[config.mk]
export PLATFORM = ihp-sg13g2
export DESIGN_NAME = lif_neuron_core
export DESIGN_NICKNAME = d
export VERILOG_FILES = /design/src/rtl/lif_neuron_core.sv
export SDC_FILE = /design/constraint.sdc
export NUM_CORES = 1
export LEC_CHECK = 0
export BUFFER_PORTS_ARGS = -buffer_cell sg13g2_buf_2
export CAP_MARGIN = 20
export CELL_PAD_IN_SITES_DETAIL_PLACEMENT = 1
export CELL_PAD_IN_SITES_GLOBAL_PLACEMENT = 1
export CORE_MARGIN = 20
export CORE_UTILIZATION = 45
export DETAILED_ROUTE_END_ITERATION = 8
export PLACE_DENSITY_LB_ADDON = 0.1
export SYNTH_ARGS = -nofsm -noshare
export SYNTH_HDL_FRONTEND = slang
export SYNTH_SLANG_ARGS = --single-unit
[constraint.sdc]
create_clock -name clk -period 7.8 [get_ports clk]
set_clock_uncertainty 0.2 [all_clocks]
set_input_delay 0.39 -clock clk [delete_from_list [all_inputs] [get_ports clk]]
set_output_delay 0.39 -clock clk [all_outputs]
set_load 0.1 [all_outputs]
[src/rtl/lif_neuron_core.sv]
// Leaky integrate-and-fire neuron: leaks, integrates a signed current with saturation,
// fires a one-cycle spike on threshold crossing and then sits out a refractory period.
module lif_neuron_core #(
    parameter int                 DECAY_SHIFT       = 2,
    parameter int                 REFRACTORY_PERIOD = 2,
    parameter logic signed [7:0]  V_RESET           = 8'sd0
) (
    input  logic              clk,
    input  logic              reset_n,
    input  logic              update,
    input  logic signed [7:0] input_current,
    input  logic        [6:0] threshold,
    output logic              spike_out,
    output logic signed [7:0] membrane_potential,
    output logic              refractory
);

    typedef enum logic {
        ACTIVE     = 1'b0,
        REFRACTORY = 1'b1
    } state_t;

    state_t             r_state;
    logic        [3:0]  r_count;
    logic signed [7:0]  r_v;
    logic               r_spike;

    state_t             w_nextState;
    logic        [3:0]  w_nextCount;
    logic signed [7:0]  w_nextV;
    logic               w_nextSpike;

    logic signed [7:0]  w_leak;
    logic signed [9:0]  w_sum;
    logic signed [9:0]  w_sat;
    logic signed [9:0]  w_thresh;
    logic               w_fire;

    // Ten bits hold v - leak + I without overflow; clamp back to the 8-bit range.
    assign w_leak   = r_v >>> DECAY_SHIFT;
    assign w_sum    = {{2{r_v[7]}}, r_v} - {{2{w_leak[7]}}, w_leak}
                    + {{2{input_current[7]}}, input_current};
    assign w_sat    = (w_sum > 10'sd127)  ? 10'sd127 :
                      (w_sum < -10'sd128) ? -10'sd128 : w_sum;
    assign w_thresh = $signed({3'b000, threshold});
    assign w_fire   = (w_sat >= w_thresh);

    always_ff @(posedge clk) begin
        if (!reset_n) begin
            r_state <= ACTIVE;
            r_count <= 4'd0;
            r_v     <= 8'sd0;
            r_spike <= 1'b0;
        end else begin
            r_state <= w_nextState;
            r_count <= w_nextCount;
            r_v     <= w_nextV;
            r_spike <= w_nextSpike;
        end
    end

    always_comb begin
        w_nextState = r_state;
        w_nextCount = r_count;
        w_nextV     = r_v;
        w_nextSpike = 1'b0;
        if (update) begin
            unique case (r_state)
                ACTIVE: begin
                    if (w_fire) begin
                        w_nextSpike = 1'b1;
                        w_nextV     = V_RESET;
                        if (REFRACTORY_PERIOD > 0) begin
                            w_nextCount = 4'(REFRACTORY_PERIOD);
                            w_nextState = REFRACTORY;
                        end
                    end else begin
                        w_nextV = w_sat[7:0];
                    end
                end
                REFRACTORY: begin
                    // The strobe that ends refractory still discards its input.
                    w_nextV     = V_RESET;
                    w_nextCount = r_count - 4'd1;
                    if (r_count == 4'd1) begin
                        w_nextState = ACTIVE;
                    end
                end
                default: w_nextState = ACTIVE;
            endcase
        end
    end

    assign spike_out          = r_spike;
    assign membrane_potential = r_v;
    assign refractory         = (r_state == REFRACTORY);

endmodule

==> metrics.cfg, run 1 <==
[place]
hpwlAfterDp_mm = 6.299
io_buffers = 27
pre_cts_ws_ps = 4590
place.gp.congestion = 0.4777
postPlaceCellArea_sq_um = 3507
placed_cells = 315

[timing]
drv_slew = 0
clock.fmax_ghz = 0.3267
worstMarginPinSlew_ps = 430.3
whs_ps = 112.1
rsz0062_at_grt = false
setup_viol = 0
setup_slack_ps = 4739
maxSlewHeadroom = 0.8284
drv_fanout = 0
period_share = 0.3924
period_needed_ps = 3061
hold_viol = 0
setup_tns_ps = 0

[worst_setup_path]
worst-path-buf-inv = 2
worstPathRequired_ps = 7650
path_class = flip-flop to flip-flop
endpoint_kind = flip-flop
slowest_delay_ps = 290
slowest_stage = a221oi_1
critPathLaunchType = flip-flop
crit_family = compound AO/OA/AOI/OAI gates
path_cells = buf_1, xnor2_1, xnor2_1, xnor2_1, nand2b_1, a221oi_1, a21o_1, buf_1, a221oi_1, a21o_1, a221oi_1, nor4_1, nor4_2, o21ai_1
crit_fanout = 8
critPathArrivalTime_ps = 2910

[logic_synthesis]
yosysTopAreaCellShare = 0.2124
ys_top_cells_by_area = dfrbpq_1, o21ai_1, nand2_1
ys_warn_count = 1
avgSynthCellArea_sq_um = 11.58
syn_inst = 279
seq_area_frac_synth = 0.2124
yosysTopAreaCell = dfrbpq_1
yosysUniqueCellTypes = 31
syn_area_sq_um = 3230
synth_seq_cells = 14

[cells_and_area]
fillers = 543
stdcell_area_sq_um = 3551
final_util = 0.5295
drive_gt1_frac = 0.09748
antenna_cells = 0
fin_nets = 338
fin_cells = 318
area_growth_pct = 9.944

[clock_tree]
path_clk_slew_ps = 50
cts_max_path_buffers = 2
cts_sinks = 14
clkLatencyLatePin_ps = 180
cts_tree = built
cts.htree.levels = 1
cts_root_buffer = buf_4
cts_buffers = 3
postCtsSetupBuffers = 0
hold_buffers = 0
postCtsResizedCells = 0

[global_routing]
gr-usage-metal3 = 0.1045
grtUsageTotal = 0.06629
grt_max_degree = 9
grt_pass1_wl_mm = 12.30
grt.metal4_usage = 0
gr-max-usage-layer = Metal2
grt_pass1_vias = 2116
overflow = 0
antenna_found_initial = 0
use_metal2 = 0.1686

[floorplanning]
initial_core_util = 0.4816
fp.dieW_microns = 124.7
num_io_pins = 28
std_cell_rows = 21
die_area_sq_um = 15550
core_area_sq_um = 6706
tap_cells = 0
die_y_microns = 124.7

[power]
leakagePower_nw = 173.1
irDropWorstVdd_mv = 2.609
p_per_area_nw_per_um2 = 186.4
power.total_uw = 661.8

[drt]
drt_pass1_iterations = 4
wl_metal2_mm = 4.099
wl_metal4_microns = 111
wl_metal3_mm = 3.245
ant_nets = 0
drcViolationCount = 0
drt_iter0_markers = 86
wl_mm = 7.456
via_count = 1968
post_drt_via_cell_ratio = 6.189
wl_per_cell_microns = 23.45

[run]
cap_violations = 0

[hold_path]
hp-class = flip-flop to flip-flop

[run_status]
status = completed

-- report_power, final --
group | total [mW] | switching, mW | internal [mW]
clock | 0.0294 | 0.0150 | 0.0142
combinational | 0.489 | 0.318 | 0.171
sequential | 0.144 | 0.0170 | 0.127
-- state kept, by name (all words and copies together) (netlist names) --
| signal | flops |
|---|---|
| spike_out | 1 |
| membrane_potential | 8 |
| refractory | 1 |
| r_count | 4 |
-- per-layer routing --
| layer | vias up | part of all wire |
|---|---|---|
| Metal5 | - | 0 |
| Metal4 | 0 | 0.015 |
| Metal3 | 18 | 0.44 |
| Metal2 | 883 | 0.55 |
| Metal1 | 1067 | - |
-- layout by cell type, fill, tap and decap left out, types with 3 or more instances in the layout --
cell type and n:
buf_1 5, a21o_1 10, nor3_1 6, nand4_1 5, nor2_1 24, nor2b_1 8
o21ai_1 32, buf_2 27, a21oi_1 24, dfrbpq_1 14, nand3_1 10, or2_1 8
a22oi_1 12, buf_4 3, inv_1 18, xnor2_1 16, xor2_1 3, and2_1 8
tiehi 14, nand2b_1 11, a221oi_1 11, nor4_1 5, nand2_1 34
-- logic make-up after synthesis --
kind of cell	after synthesis	share of synthesized area
flops	14	0.2124
xor+xnor	19	0.08541
other cells	1	0.002248
buf+inv	27	0.06068
simple gates	128	0.3472
mux	1	0.005619
compound gates	89	0.2864
-- area by class of cell --
| type | instances | area (sq um) | area share |
|---|---|---|---|
| clock buffers | 3 | 43.55 | 0.01226 |
| inverters | 18 | 97.98 | 0.02759 |
| multi-input cells | 237 | 2341 | 0.6592 |
| flip-flops and latches | 14 | 685.8 | 0.1932 |
| tie cells | 14 | 101.6 | 0.02862 |
| repair buffers | 32 | 281.2 | 0.07920 |
-- worst reg2reg max path, stage by stage (launching register included) --
cell	delay (ps)
dfrbpq_1	280
buf_1	200
xnor2_1	130
xnor2_1	150
xnor2_1	170
nand2b_1	100
a221oi_1	300
a21o_1	240
buf_1	170
a221oi_1	170
a21o_1	150
a221oi_1	160
nor4_1	110
nor4_2	280
o21ai_1	120
-- path summary, 6_finish.rpt --
kind                                                            to                          startpoint  slack (ps)  cells past startpoint
worst min-delay path                       r_count[3]$_SDFFE_PN0P_             r_count[3]$_SDFFE_PN0P_         110                      2
worst max register to register  membrane_potential[4]$_SDFFE_PN0P_  membrane_potential[5]$_SDFFE_PN0P_        4740                     14
worst max-delay path            membrane_potential[4]$_SDFFE_PN0P_  membrane_potential[5]$_SDFFE_PN0P_        4740                     14
worst min register to register             r_count[3]$_SDFFE_PN0P_             r_count[3]$_SDFFE_PN0P_         110                      2
-- cell usage after synthesis (all sizes together) --
cell type	instances
a21o	10
tiehi	1
a22oi	12
a21oi	24
nand3	10
a221oi	11
buf	9
and3	1
or4	2
inv	18
xor2	3
and2	8
nand4	5
or2	8
dfrbpq	14
nor3	6
mux2	1
nor2	24
or3	2
nand3b	2
nand2b	11
nand2	34
nor4	6
o21ai	32
nor2b	8
xnor2	16
and4	1
No activity file was read; power rests on OpenSTA's default activity.
==> run 2: changes to the inputs <==
--- a/config.mk
+++ b/config.mk
@@ -10,7 +10,7 @@
 export CELL_PAD_IN_SITES_DETAIL_PLACEMENT = 1
 export CELL_PAD_IN_SITES_GLOBAL_PLACEMENT = 1
 export CORE_MARGIN = 20
-export CORE_UTILIZATION = 45
+export CORE_UTILIZATION = 44
 export DETAILED_ROUTE_END_ITERATION = 8
 export PLACE_DENSITY_LB_ADDON = 0.1
 export SYNTH_ARGS = -nofsm -noshare
==> constraint.sdc (replaced) <==
create_clock -name clk -period 3 [get_ports clk]
set_clock_uncertainty 0.2 [all_clocks]
set_input_delay 0.15 -clock clk [delete_from_list [all_inputs] [get_ports clk]]
set_output_delay 0.15 -clock clk [all_outputs]
set_load 0.1 [all_outputs]
==> run 2 against run 1 <==
Compared with the run above: critical path depth stayed put; sequential share of layout area fell by 0.70 points; combinational power grew to 2.8 times the previous value; routed wire length rose by 9.9%; die area up 1.5%; clock power grew to 2.8 times the previous value; clock-buffer cell count is the same; flip-flop and latch count stayed put; critical endpoint is now membrane_potential[3]$_SDFFE_PN0P_; largest cell class unchanged.
==> metrics.cfg, run 2 (synthesis gave the netlist of run 1 again) <==
[drt]
post_drt_via_cell_ratio = 6.240  ; was 6.189
wl_mm = 8.195  ; was 7.456 mm
drcViolationCount = 0  ; unchanged
wl_per_cell_microns = 24.54  ; was 23.45 microns
wl_metal3_mm = 3.972  ; was 3.245 mm
wl_metal2_mm = 4.101  ; was 4.099 mm
drt_pass1_iterations = 4  ; unchanged
ant_nets = 0  ; unchanged
via_count = 2084  ; was 1968
drt_iter0_markers = 99  ; was 86
wl_metal4_microns = 120  ; was 111 microns

[worst_setup_path]
critPathLaunchType = flip-flop  ; unchanged
worstPathRequired_ps = 2860  ; was 7650 ps
cp-startpoint = membrane_potential[3]$_SDFFE_PN0P_  ; was membrane_potential[5]$_SDFFE_PN0P_
r2r-start = membrane_potential[3]$_SDFFE_PN0P_  ; was membrane_potential[5]$_SDFFE_PN0P_
crit_fanout = 6  ; was 8
endpoint_kind = flip-flop  ; unchanged
critPathArrivalTime_ps = 2630  ; was 2910 ps
rrSetupSlack_ps = 230  ; was 4740 ps
path_class = flip-flop to flip-flop  ; unchanged

[place]
hpwlAfterDp_mm = 6.609  ; was 6.299 mm
place.gp.congestion = 0.4914  ; was 0.4777
io_buffers = 27  ; unchanged
postPlaceCellArea_sq_um = 3551  ; was 3507 sq um
placed_cells = 321  ; was 315
pre_cts_ws_ps = 62.13  ; was 4590 ps

[timing]
worstMarginPinSlew_ps = 313.4  ; was 430.3 ps
clock.fmax_ghz = 0.3605  ; was 0.3267 GHz
drv_fanout = 0  ; unchanged
setup_viol = 0  ; unchanged
period_share = 0.9246  ; was 0.3924
hold_viol = 0  ; unchanged
period_needed_ps = 2774  ; was 3061 ps
setup_tns_ps = 0  ; unchanged
setup_slack_ps = 226.2  ; was 4739 ps
drv_slew = 0  ; unchanged
maxSlewHeadroom = 0.8750  ; was 0.8284
whs_ps = 14.03  ; was 112.1 ps

[floorplanning]
initial_core_util = 0.4762  ; was 0.4816
tap_cells = 0  ; unchanged
core_area_sq_um = 6782  ; was 6706 sq um
die_area_sq_um = 15790  ; was 15550 sq um
die_y_microns = 125.7  ; was 124.7 microns
num_io_pins = 28  ; unchanged
std_cell_rows = 21  ; unchanged
fp.dieW_microns = 125.7  ; was 124.7 microns

[power]
leakagePower_nw = 168.8  ; was 173.1 nW
seq_power_share = 0.204  ; was 0.218
irDropWorstVdd_mv = 6.190  ; was 2.609 mV
internal_power_uw = 870.6  ; was 312.1 uW
sw_frac_of_total = 0.5270  ; was 0.5282
p_switching_uw = 970.2  ; was 349.6 uW
power_frac_clock = 0.045  ; was 0.044
power.total_mw = 1.841  ; was 661.8 uW
p_per_area_nw_per_um2 = 499.6  ; was 186.4 nW/um^2
p_comb_frac = 0.750  ; was 0.738

[hold_path]
hp-class = input pin to flip-flop  ; was flip-flop to flip-flop
hp-start = update  ; was r_count[3]$_SDFFE_PN0P_

[clock_tree]
cts.htree.levels = 1  ; unchanged
cts_tree = built  ; unchanged
cts_buffers = 3  ; unchanged
cts_max_path_buffers = 2  ; unchanged
path_clk_slew_ps = 60  ; was 50 ps
cts_root_buffer = buf_4  ; unchanged
clkLatencyLatePin_ps = 190  ; was 180 ps
postCtsResizedCells = 0  ; unchanged
cts_sinks = 14  ; unchanged

[cells_and_area]
fin_cells = 334  ; was 318
antenna_cells = 0  ; unchanged
largest_reg_flops = 8  ; unchanged
stdcell_area_sq_um = 3685  ; was 3551 sq um
drive_gt1_frac = 0.1078  ; was 0.09748
fin_nets = 354  ; was 338
final_cell_mix = nand2_1, o21ai_1, buf_2  ; unchanged
area_growth_pct = 14.10  ; was 9.944%
layout_commonest_cell = nand2_1  ; unchanged
final_util = 0.5433  ; was 0.5295

[global_routing]
antenna_found_initial = 0  ; unchanged
overflow = 0  ; unchanged
grtUsageTotal = 0.06972  ; was 0.06629
grt_pass1_vias = 2119  ; was 2116
grt_max_degree = 9  ; unchanged
grt_pass1_wl_mm = 12.83  ; was 12.30 mm

[run]
cap_violations = 0  ; unchanged

[run_status]
status = completed  ; unchanged

run 2: cell types whose count changed in the layout (fill, tap and decap cells not counted), sizes merged:
cell,before,now
buf,35,50
dlygate4sd3,0,1
run 2: what timing repair did:
action	in CTS	in global routing
hold buffers	1	0
endpoints found under the setup margin	0	13
setup buffers	0	9
endpoints found under the hold margin	2	0
run 2: cell type report:
type                       instances  area (sq um)
tie                               14         101.6
multi-input combinational        237          2341
clock buffer                       3         43.55
sequential                        14         685.8
fill                             548          3097
timing repair buffer              48         415.5
inverter                          18         97.98
run 2: power groups by stage:
stage	registers [mW]	logic [mW]	clock network [mW]
2_1_floorplan	0.487	0.911	0
3_3_place_gp	0.379	1.28	0
3_5_place_dp	0.381	1.30	0
4_1_cts	0.377	1.31	0.0827
5_1_grt	0.382	1.52	0.0885
6_report	0.376	1.38	0.0833
run 2: worst paths after layout:
check        cells past startpoint                                  to
min reg2reg                      2             r_count[3]$_SDFFE_PN0P_
max reg2reg                     14  membrane_potential[3]$_SDFFE_PN0P_
max                             14  membrane_potential[3]$_SDFFE_PN0P_
min                              3             r_count[1]$_SDFFE_PN0P_
run 2: worst max-delay path, cell delays in order (launching register included):
cell and delay, ps:
dfrbpq_1 240, xnor2_1 170, xnor2_1 150, buf_2 120, a21o_1 110, o21ai_1 210
a22oi_1 150, nor4_1 230, a221oi_1 150, nor4_1 270, a21oi_1 150, nor4_1 200
nor4_2 90, buf_2 110, o21ai_1 100
run 2: metal layers:
layer	up-vias	part of all wire	GRT usage
Metal1	1098	-	-
Metal2	955	0.50	0.1621
Metal3	31	0.48	0.1214
Metal4	0	0.015	0
Metal5	-	0	0
